Note: the PDK is modified. The flow below ran on ASAP7 with modified .lib files, in which the cells' delays, pin capacitances and power were randomly rescaled. The results are therefore not those of the original ASAP7. The other PDK files (.lef, .gds, wire RC) are unchanged.

`src/rtl/sys_feeder.sv`:
```
// sys_feeder: skewed activation feeder for systolic array rows with pass tracking and drain
module sys_feeder #(
  parameter int SYS_ROW    = 16,
  parameter int DATA_WIDTH = 16,
  parameter int CNT_WIDTH  = 16
) (
  input  logic                  clk,
  input  logic                  rst,
  input  logic                  flush,
  input  logic                  vec_valid,
  output logic                  vec_ready,
  input  logic [DATA_WIDTH-1:0] vec_data [0:SYS_ROW-1],
  input  logic                  vec_last,
  output logic [DATA_WIDTH-1:0] row_in [0:SYS_ROW-1],
  output logic [SYS_ROW-1:0]    row_en,
  output logic                  busy,
  output logic                  done,
  output logic [CNT_WIDTH-1:0]  vec_cnt
);
  localparam int DW = SYS_ROW > 1 ? $clog2(SYS_ROW) : 1;
  typedef enum logic [1:0] {IDLE, STREAM, DRAIN} state_t;
  state_t               state_q;
  logic [DW-1:0]        drain_q;
  logic [CNT_WIDTH-1:0] cnt_q, cnt_d;
  logic                 take;
  assign vec_ready = state_q != DRAIN;
  assign take      = vec_valid && vec_ready && !flush;
  assign busy      = state_q != IDLE;
  assign done      = state_q == DRAIN && drain_q == '0;
  assign vec_cnt   = cnt_q;
  always_comb cnt_d = state_q == IDLE ? CNT_WIDTH'(1) : (&cnt_q ? cnt_q : cnt_q + 1'b1);
  always_ff @(posedge clk) begin
    if (rst) begin
      state_q <= IDLE;
      drain_q <= '0;
      cnt_q   <= '0;
    end else if (flush) begin
      state_q <= IDLE;
      drain_q <= '0;
    end else begin
      if (take)
        cnt_q <= cnt_d;
      if (take && vec_last) begin
        state_q <= DRAIN;
        drain_q <= DW'(SYS_ROW - 1);
      end else if (take && state_q == IDLE) begin
        state_q <= STREAM;
      end else if (state_q == DRAIN) begin
        state_q <= drain_q == '0 ? IDLE : DRAIN;
        drain_q <= drain_q == '0 ? '0 : drain_q - 1'b1;
      end
    end
  end
  for (genvar r = 0; r < SYS_ROW; r++) begin : g_lane
    logic [DATA_WIDTH-1:0] d_q [0:r];
    logic [r:0]            en_q;
    always_ff @(posedge clk) begin
      if (rst || flush) begin
        for (int i = 0; i <= r; i++) d_q[i] <= '0;
        en_q <= '0;
      end else begin
        d_q[0]  <= take ? vec_data[r] : '0;
        en_q[0] <= take;
        for (int i = 1; i <= r; i++) begin
          d_q[i]  <= d_q[i-1];
          en_q[i] <= en_q[i-1];
        end
      end
    end
    assign row_in[r] = d_q[r];
    assign row_en[r] = en_q[r];
  end
endmodule
```
`config.mk`:
```
export PLATFORM = asap7
export DESIGN_NAME = sys_feeder
export DESIGN_NICKNAME = d
export VERILOG_FILES = /design/src/rtl/sys_feeder.sv
export SDC_FILE = /design/constraint.sdc
export NUM_CORES = 2
export LEC_CHECK = 0
export BUFFER_PORTS_ARGS = -buffer_cell BUFx4_ASAP7_75t_R
export CELL_PAD_IN_SITES_DETAIL_PLACEMENT = 0
export CELL_PAD_IN_SITES_GLOBAL_PLACEMENT = 2
export CORE_ASPECT_RATIO = 0.7
export CORE_UTILIZATION = 38
export CORNER = TC
export DETAILED_ROUTE_END_ITERATION = 10
export PLACE_DENSITY = 0.8
export SYNTH_ARGS = -nofsm -noshare
export SYNTH_HDL_FRONTEND = slang
export SYNTH_SLANG_ARGS = --single-unit
export TC_NLDM_LIB_FILES = /design/modified/asap7sc7p5t_AO_RVT_TT_nldm_211120.lib /design/modified/asap7sc7p5t_INVBUF_RVT_TT_nldm_220122.lib /design/modified/asap7sc7p5t_OA_RVT_TT_nldm_211120.lib /design/modified/asap7sc7p5t_SIMPLE_RVT_TT_nldm_211120.lib /design/modified/asap7sc7p5t_SEQ_RVT_TT_nldm_220123.lib
```
`constraint.sdc`:
```
# times in ps, capacitances in fF
create_clock -name clk -period 179 [get_ports clk]
set_input_delay 17.9 -clock clk [delete_from_list [all_inputs] [get_ports clk]]
set_output_delay 17.9 -clock clk [all_outputs]
set_load 5 [all_outputs]
```
`asap7_excerpts/config.mk`:
```
# Some lines of asap7/config.mk
# The design's config.mk overrides what is set with ?=.
export DONT_USE_CELLS          = *x1p*_ASAP7* *xp*_ASAP7*
export DONT_USE_CELLS          += SDF* ICG*
export IO_PLACER_H             ?= M4
export IO_PLACER_V             ?= M5
export MIN_ROUTING_LAYER       ?= M2
export MIN_CLK_ROUTING_LAYER   ?= M4
export MAX_ROUTING_LAYER       ?= M7
```
`asap7_excerpts/tech.lef`:
```
# Some lines of asap7/lef/asap7_tech_1x_201209.lef
LAYER M1
  TYPE ROUTING ;
  DIRECTION VERTICAL ;
  PITCH 0.036 ;
  WIDTH 0.018 ;
END M1
LAYER M2
  TYPE ROUTING ;
  DIRECTION HORIZONTAL ;
  WIDTH 0.018 ;
  PITCH 0.045 0.036 ;
END M2
LAYER M3
  TYPE ROUTING ;
  DIRECTION VERTICAL ;
  PITCH 0.036 ;
  WIDTH 0.018 ;
END M3
LAYER M4
  TYPE ROUTING ;
  DIRECTION HORIZONTAL ;
  PITCH 0.048 ;
  WIDTH 0.024 ;
END M4
LAYER M5
  TYPE ROUTING ;
  DIRECTION VERTICAL ;
  PITCH 0.048 ;
  WIDTH 0.024 ;
END M5
LAYER M6
  TYPE ROUTING ;
  DIRECTION HORIZONTAL ;
  PITCH 0.064 ;
  WIDTH 0.032 ;
END M6
LAYER M7
  TYPE ROUTING ;
  DIRECTION VERTICAL ;
  PITCH 0.064 ;
  WIDTH 0.032 ;
  TYPE ROUTING ;
  DIRECTION VERTICAL ;
END M7
# Some lines of asap7/lef/asap7sc7p5t_28_R_1x_220121a.lef
SITE asap7sc7p5t
  CLASS CORE ;
  SIZE 0.054 BY 0.270 ;
END asap7sc7p5t
```
`asap7_excerpts/setRC.tcl`:
```
# Some lines of asap7/setRC.tcl
# kohm/um and fF/um, for estimates until the routed wires are extracted.
set_layer_rc -layer M2 -resistance 4.62311E-02 -capacitance 1.84542E-01
set_layer_rc -layer M3 -resistance 3.63251E-02 -capacitance 1.53955E-01
set_layer_rc -layer M4 -resistance 2.03083E-02 -capacitance 1.89434E-01
set_layer_rc -layer M5 -resistance 1.93005E-02 -capacitance 1.71593E-01
set_layer_rc -layer M6 -resistance 1.18619E-02 -capacitance 1.76146E-01
set_layer_rc -layer M7 -resistance 1.25311E-02 -capacitance 1.47030E-01
set_wire_rc -signal -resistance 3.23151E-02 -capacitance 1.73323E-01
set_wire_rc -clock -resistance 5.13971E-02 -capacitance 1.44549E-01
```
`asap7_excerpts/modified/cells.lib`:
```
/* Modified .lib (not the original ASAP7 values) */
/* Excerpt of the modified library that the flow read. Cells: for some kinds of gate, the type with
   the most total area after synthesis. Some cells of the worst setup path after synthesis are
   included. Some of that path's arcs have their delay table, with only the index points near the
   path's slews and loads. The other tables are samples, cut to their first index points. Units and
   nominal conditions, the same in each file, are given once. Other cells, attributes and tables are
   omitted. */
/* /design/modified/asap7sc7p5t_AO_RVT_TT_nldm_211120.lib (modified) */
library (asap7sc7p5t_AO_RVT_TT_nldm_211120) {
  delay_model : table_lookup;
  capacitive_load_unit (1,ff);
  leakage_power_unit : "1pW";
  time_unit : "1ps";
  voltage_unit : "1V";
  nom_voltage : 0.7;
  lu_table_template (delay_template_7x7_x1) {
    variable_1 : input_net_transition;
    variable_2 : total_output_net_capacitance;
  }
  cell (AOI21x1_ASAP7_75t_R) {
    area : 0.11664;
    leakage_power () {
      value : 140.924;
    }
    pin (Y) {
      direction : output;
      function : "(!A1 * !B) + (!A2 * !B)";
      timing () {
        related_pin : "A1";
        timing_sense : negative_unate;
        timing_type : combinational;
        cell_rise (delay_template_7x7_x1) {
          index_1 ("5, 10, 20");
          index_2 ("0.36, 0.72, 1.44");
          values ( \
            "4.112, 4.88099, 6.3586", \
            "4.73965, 5.50135, 6.9878", \
            "5.67615, 6.5931, 8.24495" \
          );
        }
      }
    }
    pin (A1) {
      direction : input;
      capacitance : 1.11252;
    }
    pin (A2) {
      direction : input;
      capacitance : 0.963289;
    }
    pin (B) {
      direction : input;
      capacitance : 1.13437;
    }
  }
}
/* /design/modified/asap7sc7p5t_INVBUF_RVT_TT_nldm_220122.lib (modified) */
library (asap7sc7p5t_INVBUF_RVT_TT_nldm_211120) {
  lu_table_template (delay_template_7x7_x1) {
    variable_1 : input_net_transition;
    variable_2 : total_output_net_capacitance;
  }
  power_lut_template (power_template_7x7_x1) {
    variable_1 : input_transition_time;
    variable_2 : total_output_net_capacitance;
  }
  cell (BUFx2_ASAP7_75t_R) {
    area : 0.0729;
    leakage_power () {
      value : 120.055;
    }
    pin (Y) {
      direction : output;
      function : "A";
      internal_power () {
        related_pin : "A";
        rise_power (power_template_7x7_x1) {
          index_1 ("5, 10");
          index_2 ("1.44, 2.88");
          values ( \
            "0.316303, 0.331429", \
            "0.309669, 0.32354" \
          );
        }
      }
    }
    pin (A) {
      direction : input;
      capacitance : 0.544965;
    }
  }
  cell (BUFx6f_ASAP7_75t_R) {
    area : 0.1458;
    pin (Y) {
      direction : output;
      function : "A";
      timing () {
        related_pin : "A";
        timing_sense : positive_unate;
        timing_type : combinational;
        cell_fall (delay_template_7x7_x1) {
          index_1 ("5, 10, 20");
          index_2 ("2.88, 5.76, 11.52");
          values ( \
            "13.4774, 15.3887, 18.5845", \
            "15.0329, 16.9458, 20.1481", \
            "18.0713, 19.9571, 23.1597" \
          );
        }
      }
    }
    pin (A) {
      direction : input;
      capacitance : 1.22693;
    }
  }
  cell (INVx1_ASAP7_75t_R) {
    area : 0.04374;
    leakage_power () {
      value : 77.7614;
    }
    pin (Y) {
      direction : output;
      function : "!A";
      timing () {
        related_pin : "A";
        timing_sense : negative_unate;
        timing_type : combinational;
        cell_rise (delay_template_7x7_x1) {
          index_1 ("5, 10, 20");
          index_2 ("0.72, 1.44, 2.88");
          values ( \
            "4.97315, 7.0857, 11.2144", \
            "6.26354, 8.36345, 12.4653", \
            "8.3471, 10.9934, 15.2385" \
          );
        }
      }
    }
    pin (A) {
      direction : input;
      capacitance : 0.731515;
    }
  }
}
/* /design/modified/asap7sc7p5t_OA_RVT_TT_nldm_211120.lib (modified) */
library (asap7sc7p5t_OA_RVT_TT_nldm_211120) {
  lu_table_template (delay_template_7x7_x1) {
    variable_1 : input_net_transition;
    variable_2 : total_output_net_capacitance;
  }
  cell (OA21x2_ASAP7_75t_R) {
    area : 0.10206;
    leakage_power () {
      value : 140.479;
    }
    pin (Y) {
      direction : output;
      function : "(A1 * B) + (A2 * B)";
      timing () {
        related_pin : "A1";
        timing_sense : positive_unate;
        timing_type : combinational;
        cell_rise (delay_template_7x7_x1) {
          index_1 ("5, 10, 20");
          index_2 ("1.44, 2.88");
          values ( \
            "11.9899, 14.0862", \
            "12.8544, 14.9493", \
            "14.7361, 16.7992" \
          );
        }
      }
    }
    pin (A1) {
      direction : input;
      capacitance : 0.604606;
    }
    pin (A2) {
      direction : input;
      capacitance : 0.637531;
    }
    pin (B) {
      direction : input;
      capacitance : 0.624193;
    }
  }
}
/* /design/modified/asap7sc7p5t_SIMPLE_RVT_TT_nldm_211120.lib (modified) */
library (asap7sc7p5t_SIMPLE_RVT_TT_nldm_211120) {
  lu_table_template (delay_template_7x7_x1) {
    variable_1 : input_net_transition;
    variable_2 : total_output_net_capacitance;
  }
  power_lut_template (power_template_7x7_x1) {
    variable_1 : input_transition_time;
    variable_2 : total_output_net_capacitance;
  }
  cell (AND3x1_ASAP7_75t_R) {
    area : 0.08748;
    leakage_power () {
      value : 73.5548;
    }
    pin (Y) {
      direction : output;
      function : "(A * B * C)";
    }
    pin (A) {
      direction : input;
      capacitance : 0.619243;
    }
    pin (B) {
      direction : input;
      capacitance : 0.580666;
    }
    pin (C) {
      direction : input;
      capacitance : 0.579904;
    }
  }
  cell (AND3x2_ASAP7_75t_R) {
    area : 0.10206;
    pin (Y) {
      direction : output;
      function : "(A * B * C)";
      timing () {
        related_pin : "C";
        timing_sense : positive_unate;
        timing_type : combinational;
        cell_rise (delay_template_7x7_x1) {
          index_1 ("10, 20, 40");
          index_2 ("1.44, 2.88, 5.76");
          values ( \
            "26.5227, 30.3303, 36.647", \
            "28.1054, 31.9053, 38.234", \
            "30.9673, 34.8105, 41.1502" \
          );
        }
      }
    }
    pin (A) {
      direction : input;
      capacitance : 0.619981;
    }
    pin (B) {
      direction : input;
      capacitance : 0.578345;
    }
    pin (C) {
      direction : input;
      capacitance : 0.61332;
    }
  }
  cell (NAND2x1_ASAP7_75t_R) {
    area : 0.08748;
    leakage_power () {
      value : 72.9884;
    }
    pin (Y) {
      direction : output;
      function : "(!A) + (!B)";
      timing () {
        related_pin : "B";
        timing_sense : negative_unate;
        timing_type : combinational;
        cell_rise (delay_template_7x7_x1) {
          index_1 ("5, 10, 20, 40");
          index_2 ("0.72, 1.44, 2.88");
          values ( \
            "5.72492, 7.80817, 11.794", \
            "6.91016, 8.95465, 12.9488", \
            "9.04971, 11.4103, 15.403", \
            "12.0876, 15.3084, 20.3226" \
          );
        }
      }
    }
    pin (A) {
      direction : input;
      capacitance : 1.04959;
    }
    pin (B) {
      direction : input;
      capacitance : 1.04975;
    }
  }
  cell (NOR2x1_ASAP7_75t_R) {
    area : 0.08748;
    leakage_power () {
      value : 77.9597;
    }
    pin (Y) {
      direction : output;
      function : "(!A * !B)";
      timing () {
        related_pin : "A";
        timing_sense : negative_unate;
        timing_type : combinational;
        cell_rise (delay_template_7x7_x1) {
          index_1 ("5, 10");
          index_2 ("0.72, 1.44");
          values ( \
            "5.22283, 6.80169", \
            "6.06898, 7.66029" \
          );
        }
      }
      internal_power () {
        related_pin : "B";
        rise_power (power_template_7x7_x1) {
          index_1 ("5, 10, 20");
          index_2 ("0.72, 1.44, 2.88");
          values ( \
            "0.42195, 0.430219, 0.436162", \
            "0.408573, 0.421297, 0.424827", \
            "0.399387, 0.406168, 0.413701" \
          );
        }
      }
    }
    pin (A) {
      direction : input;
      capacitance : 0.971319;
    }
    pin (B) {
      direction : input;
      capacitance : 0.986665;
    }
  }
  cell (OR3x1_ASAP7_75t_R) {
    area : 0.08748;
    leakage_power () {
      value : 130.398;
    }
    pin (Y) {
      direction : output;
      function : "(A) + (B) + (C)";
      timing () {
        related_pin : "A";
        timing_sense : positive_unate;
        timing_type : combinational;
        cell_fall (delay_template_7x7_x1) {
          index_1 ("5, 10, 20, 40");
          index_2 ("0.72, 1.44");
          values ( \
            "17.2497, 19.6581", \
            "17.9464, 20.3555", \
            "19.8695, 22.2727", \
            "23.5358, 25.9935" \
          );
        }
      }
    }
    pin (A) {
      direction : input;
      capacitance : 0.508698;
    }
    pin (B) {
      direction : input;
      capacitance : 0.475633;
    }
    pin (C) {
      direction : input;
      capacitance : 0.475879;
    }
  }
  cell (OR4x1_ASAP7_75t_R) {
    area : 0.10206;
    pin (Y) {
      direction : output;
      function : "(A) + (B) + (C) + (D)";
      timing () {
        related_pin : "B";
        timing_sense : positive_unate;
        timing_type : combinational;
        cell_fall (delay_template_7x7_x1) {
          index_1 ("5, 10, 20");
          index_2 ("0.72, 1.44, 2.88");
          values ( \
            "23.0065, 25.7322, 30.1624", \
            "23.688, 26.4208, 30.8395", \
            "25.1493, 27.8748, 32.2931" \
          );
        }
      }
    }
    pin (A) {
      direction : input;
      capacitance : 0.51271;
    }
    pin (B) {
      direction : input;
      capacitance : 0.474595;
    }
    pin (C) {
      direction : input;
      capacitance : 0.471088;
    }
    pin (D) {
      direction : input;
      capacitance : 0.48782;
    }
  }
}
/* /design/modified/asap7sc7p5t_SEQ_RVT_TT_nldm_220123.lib (modified) */
library (asap7sc7p5t_SEQ_RVT_TT_nldm_220123) {
  lu_table_template (delay_template_7x7) {
    variable_1 : input_net_transition;
    variable_2 : total_output_net_capacitance;
  }
  power_lut_template (passive_power_template_7x1) {
    variable_1 : input_transition_time;
  }
  cell (DFFHQNx1_ASAP7_75t_R) {
    area : 0.2916;
    leakage_power () {
      value : 255.008;
    }
    pin (QN) {
      direction : output;
      function : "IQN";
      timing () {
        related_pin : "CLK";
        timing_sense : non_unate;
        timing_type : rising_edge;
        cell_fall (delay_template_7x7) {
          index_1 ("5, 10");
          index_2 ("1.44, 2.88");
          values ( \
            "27.846, 32.4197", \
            "28.8016, 33.3757" \
          );
        }
      }
    }
    pin (CLK) {
      direction : input;
      capacitance : 0.545946;
      internal_power () {
        when : "(!D * !QN)";
        fall_power (passive_power_template_7x1) {
          index_1 ("5, 10, 20");
          values ( \
            "0.952569, 0.946872, 0.93708" \
          );
        }
      }
    }
    pin (D) {
      direction : input;
      capacitance : 0.642645;
    }
    ff (IQN,IQNN) {
      clocked_on : "CLK";
      next_state : "!D";
    }
  }
}
```
# results with the modified .lib
* Cells and area after synthesis, for the excerpt's cell types
** Cells by type
- DFFHQNx1 :: number 2214, area 645.602 µm²
- NOR2x1 :: number 1931, area 168.924 µm²
- BUFx2 :: number 432, area 31.493 µm²
- AND3x1 :: number 260, area 22.745 µm²
- INVx1 :: number 295, area 12.903 µm²
- AOI21x1 :: number 11, area 1.283 µm²
- OA21x2 :: number 7, area 0.714 µm²
- OR3x1 :: number 8, area 0.700 µm²
- OR4x1 :: number 6, area 0.612 µm²
- NAND2x1 :: number 5, area 0.437 µm²
- BUFx6f :: number 2, area 0.292 µm²
- AND3x2 :: number 1, area 0.102 µm²
- types not in the excerpt (17) :: number 73, area 7.450 µm²
- total :: number 5245, area 893.258 µm²

* Worst setup path after synthesis, arc by arc
OpenSTA, ideal clock, no wires.
** Launch
- Path type :: register to register
- Launch clock arrival :: 0.0 ps
** Arcs
- DFFHQNx1 :: arc CLK -> QN, transitions rise -> fall, slew at the input 0.0 ps, output load 2.76 fF, arc delay 31.1 ps, output arrival 31.1 ps
- OR3x1 :: arc A -> Y, transitions fall -> fall, slew at the input 18.8 ps, output load 1.23 fF, arc delay 21.3 ps, output arrival 52.4 ps
- BUFx6f :: arc A -> Y, transitions fall -> fall, slew at the input 10.3 ps, output load 5.32 fF, arc delay 16.7 ps, output arrival 69.2 ps
- OR4x1 :: arc B -> Y, transitions fall -> fall, slew at the input 9.1 ps, output load 1.66 fF, arc delay 27.0 ps, output arrival 96.1 ps
- BUFx6f :: arc A -> Y, transitions fall -> fall, slew at the input 13.9 ps, output load 7.09 fF, arc delay 18.8 ps, output arrival 115.0 ps
- OR4x1 :: arc D -> Y, transitions fall -> fall, slew at the input 10.9 ps, output load 1.05 fF, arc delay 26.6 ps, output arrival 141.6 ps
- NAND2x1 :: arc B -> Y, transitions fall -> rise, slew at the input 11.0 ps, output load 0.61 fF, arc delay 6.8 ps, output arrival 148.4 ps
- AND3x2 :: arc C -> Y, transitions rise -> rise, slew at the input 10.1 ps, output load 0.64 fF, arc delay 24.4 ps, output arrival 172.8 ps
** At the end point
- Data arrival time :: 172.8 ps
- Required time :: 168.0 ps
- Path slack :: -4.9 ps

# results with the modified .lib
==> run_results.csv <==
group,metric,value,unit
worst_hold_path,worstHoldPathType,"primary input to register",
setup_path,crit_type,"register to output port",
setup_path,reg2reg_to,"vec_cnt[6]$_SDFFE_PP0P_",
detailed_routing,vias,44840,
grt,grt_pass1_wl,21.73,mm
setup_path,crit_path_start,"state_q[0]$_SDFFE_PP0P_",
setup_path,crit_path_max_incr_delay,36,ps
grt,globalRoute.totalOverflow,0,
cells_and_area,area_growth,29.33,%
die,pin_count,552,
synth,ys_types,29,
setup_path,required,161,ps
setup_path,r2r_start,"state_q[1]$_SDFFE_PP0P_",
setup_path,r2r_cells,9,
synth,syn_inst,5245,
power,total_power,43950,uW
power,p_leak,1.050,uW
timing,setup_slack,-63.33,ps
worst_hold_path,min_to,"g_lane[14].d_q[0][11]$_SDFF_PP0_",
detailed_routing,wl_m3,7.389,mm
run_status,violations,"setup timing",
detailed_routing,drc_errors,0,
timing,whs,8.870,ps
worst_hold_path,hold_start,"vec_data[27]",
die,die_h,42.56,um
clocking,h-tree-depth,3,
grt,grt_pass1_vias,42970,
timing,final.min_clock_period,242.3,ps
setup_path,slowest_stage,"AND4x1",
die,die_area,2552,um2
detailed_routing,vias_per_cell,5.783,
synth,syn_area_per_cell,0.1703,um2
timing,fin_crit_sh,1.354,
timing,final-hold-violation-count,0,
placed_design,dpl.hpwl,8.618,mm
synth,synth_flop_cell,"DFFHQNx1",
timing,finalSetupViolations,282,
detailed_routing,wl_m2,5.436,mm
placed_design,gp_congestion,0.5566,
die,rows,149,
detailed_routing,wire_per_inst,1.926,um
setup_path,cp.arrival,224,ps
detailed_routing,wl,14.93,mm
grt,grt_max_degree,70,
cells_and_area,final_nets,7477,
placed_design,placed_cells,6014,
die,start_util,0.3836,
timing,tightest_slew,225.7,ps
timing,rsz0062_at_grt,"yes",
setup_path,worstSetupStartpointType,"register",
clocking,cts_buffers,107,
cells_and_area,n_antenna_cell,0,
setup_path,path_cells,"BUFx3 > AND3x4 > AND4x1 > BUFx6f",
timing,clock.fmax,4127,MHz
power,ir_drop,18.70,mV
cells_and_area,n_fill_cell,9101,
synth,syn_nets,5506,
synth,synthesis.area,893.3,um2
timing,skew,13.95,ps
setup_path,path_max_fanout,2,
timing,fin_tns_setup,-4777,ps
cells_and_area,fin_cells,7754,
clocking,cts-root-buf,"BUFx16f",
cells_and_area,drive_gt1_frac,0.3613,
clocking,clock_latency,95,ps
synth,ys_warn_count,7,
die,die_x,59.95,um
timing,finalMaxSlewViolations,0,
detailed_routing,drt_pass1_iterations,4,
detailed_routing,wl_m4,1.324,mm
detailed_routing,drt_iter0_markers,1173,
die,coreArea,2329,um2
clocking,clockBufferDepth,3,
clocking,clk_pin_slew,15,ps
job,maxCapViolCount,0,
synth,async_flop_share,0,
setup_path,r2r_slack,-28,ps
placed_design,pre_cts_slack,-9.787,ps
synth,yosys_register_bits,2214,
run_status,status,"finished with violations",
timing,relSlewSlack,0.2948,
setup_path,worst_setup_path_end_kind,"output port",
detailed_routing,ant_nets,0,
power,power.density,38040,nW/um2
synth,yosysSeqAreaShare,0.7227,
placed_design,portBuffers,551,
worst_hold_path,hold_path_depth,6,
grt,grt_usage,0.06512,
clocking,numClockSinks,2214,
clocking,cts_tree,"done",
## cells in the mapped netlist, types with 3 or more instances
library cell | count | share of area
BUFx2 | 432 | 0.035
AND3x1 | 260 | 0.025
AND4x1 | 5 | 0.00057
AND2x2 | 21 | 0.0021
OR3x1 | 8 | 0.00078
OAI21x1 | 3 | 0.00039
NOR2x1 | 1931 | 0.19
INVx1 | 295 | 0.014
OR5x1 | 5 | 0.00065
OA211x2 | 6 | 0.00078
AOI21x1 | 11 | 0.0014
BUFx3 | 7 | 0.00069
AO21x1 | 12 | 0.0012
DFFHQNx1 | 2214 | 0.72
NAND2x1 | 5 | 0.00049
OR4x1 | 6 | 0.00069
OA21x2 | 7 | 0.00080
## per-stage QoR
stage / cell area [um2] / util
2_1_floorplan: 893.3 / -
3_3_place_gp: 956.5 / 0.4107
3_5_place_dp: 956.5 / 0.4107
4_1_cts: 1126 / 0.4834
5_1_grt: 1155 / 0.4961
6_report: 1155 / 0.4961
## placed cells by master, fill, tap and decap left out, drive strengths merged, types with 3 or more instances in the layout
cell / count
INV: 330
AND3: 261
AO21: 12
DFFHQN: 2214
OR5: 5
AND2: 21
OA21: 7
OR2: 3
OAI21: 3
CKINVDC: 10
NOR2: 1931
NAND2: 5
OR4: 6
AOI21: 11
AND4: 5
OR3: 8
BUF: 2457
OA211: 6
## flip-flops by register name (all words and copies together), names as in the netlist
name	count
g_lane.d_q	2176
g_lane.en_q	16
vec_cnt	16
drain_q	4
state_q	2
## area by class of cell
cell class,instances,area (um2),area share
Timing Repair Buffer,2303,220.2,0.1906
Multi-Input combinational cell,2294,204.3,0.1769
Tap cell,449,13.09,0.01133
Sequential cell,2214,645.6,0.5588
Clock inverter,44,6.240,0.005402
Clock buffer,154,51.48,0.04456
Inverter,296,14.26,0.01234
## power breakdown
group / switching [uW] / leakage, uW / internal [uW]
clock: 5400 / 0.0802 / 11800
combinational: 681 / 0.431 / 1520
sequential: 34.9 / 0.538 / 24500
## what timing repair did
| item | in CTS | in global routing |
|---|---|---|
| cloned | 4 | 30 |
| pin swaps | 29 | 184 |
| setup buffers | 39 | 48 |
| hold buffers | 1253 | 179 |
| hold endpoints to repair | 499 | 76 |
| resized for setup | 703 | 189 |
| endpoints found under the setup margin | 307 | 559 |
## worst max path at each step
| stage | to | slack, ps |
|---|---|---|
| after CTS | done | -92 |
| after detailed placement | g_lane[12].d_q[1][22]$_SDFF_PP0_ | -10 |
| after global routing | done | -82 |
| after global placement | g_lane[12].d_q[1][21]$_SDFF_PP0_ | -11 |
| final | done | -63 |
| after floorplan | vec_cnt[14]$_SDFFE_PP0P_ | -5 |
## layer usage
layer / part of all wire / global-route usage / vias to the layer above
M4: 0.089 / 0.02557 / 717
M1: - / - / 19400
M6: 0 / 0.0003349 / 2
M2: 0.36 / 0.1358 / 22780
M3: 0.49 / 0.1365 / 1934
M5: 0.052 / 0.02001 / 6
M7: 0.00013 / 0.0001734 / -
## critical path: cells and delay by family (launching register included)
| family | cells | cell delay [ps] |
|---|---|---|
| buf+inv | 2 | 37 |
| flops | 1 | 31 |
| simple gates | 2 | 61 |
## cell families (layout without fill, tap and decap cells)
kind of cell | Yosys count | after routing | share of synthesized area
AOI/OAI and AO/OA | 44 | 44 | 0.005419
DFF | 2214 | 2214 | 0.7227
buffers and inverters | 737 | 2797 | 0.05078
and+or+nand+nor | 2250 | 2250 | 0.2211
No activity file was read; power rests on OpenSTA's default activity.
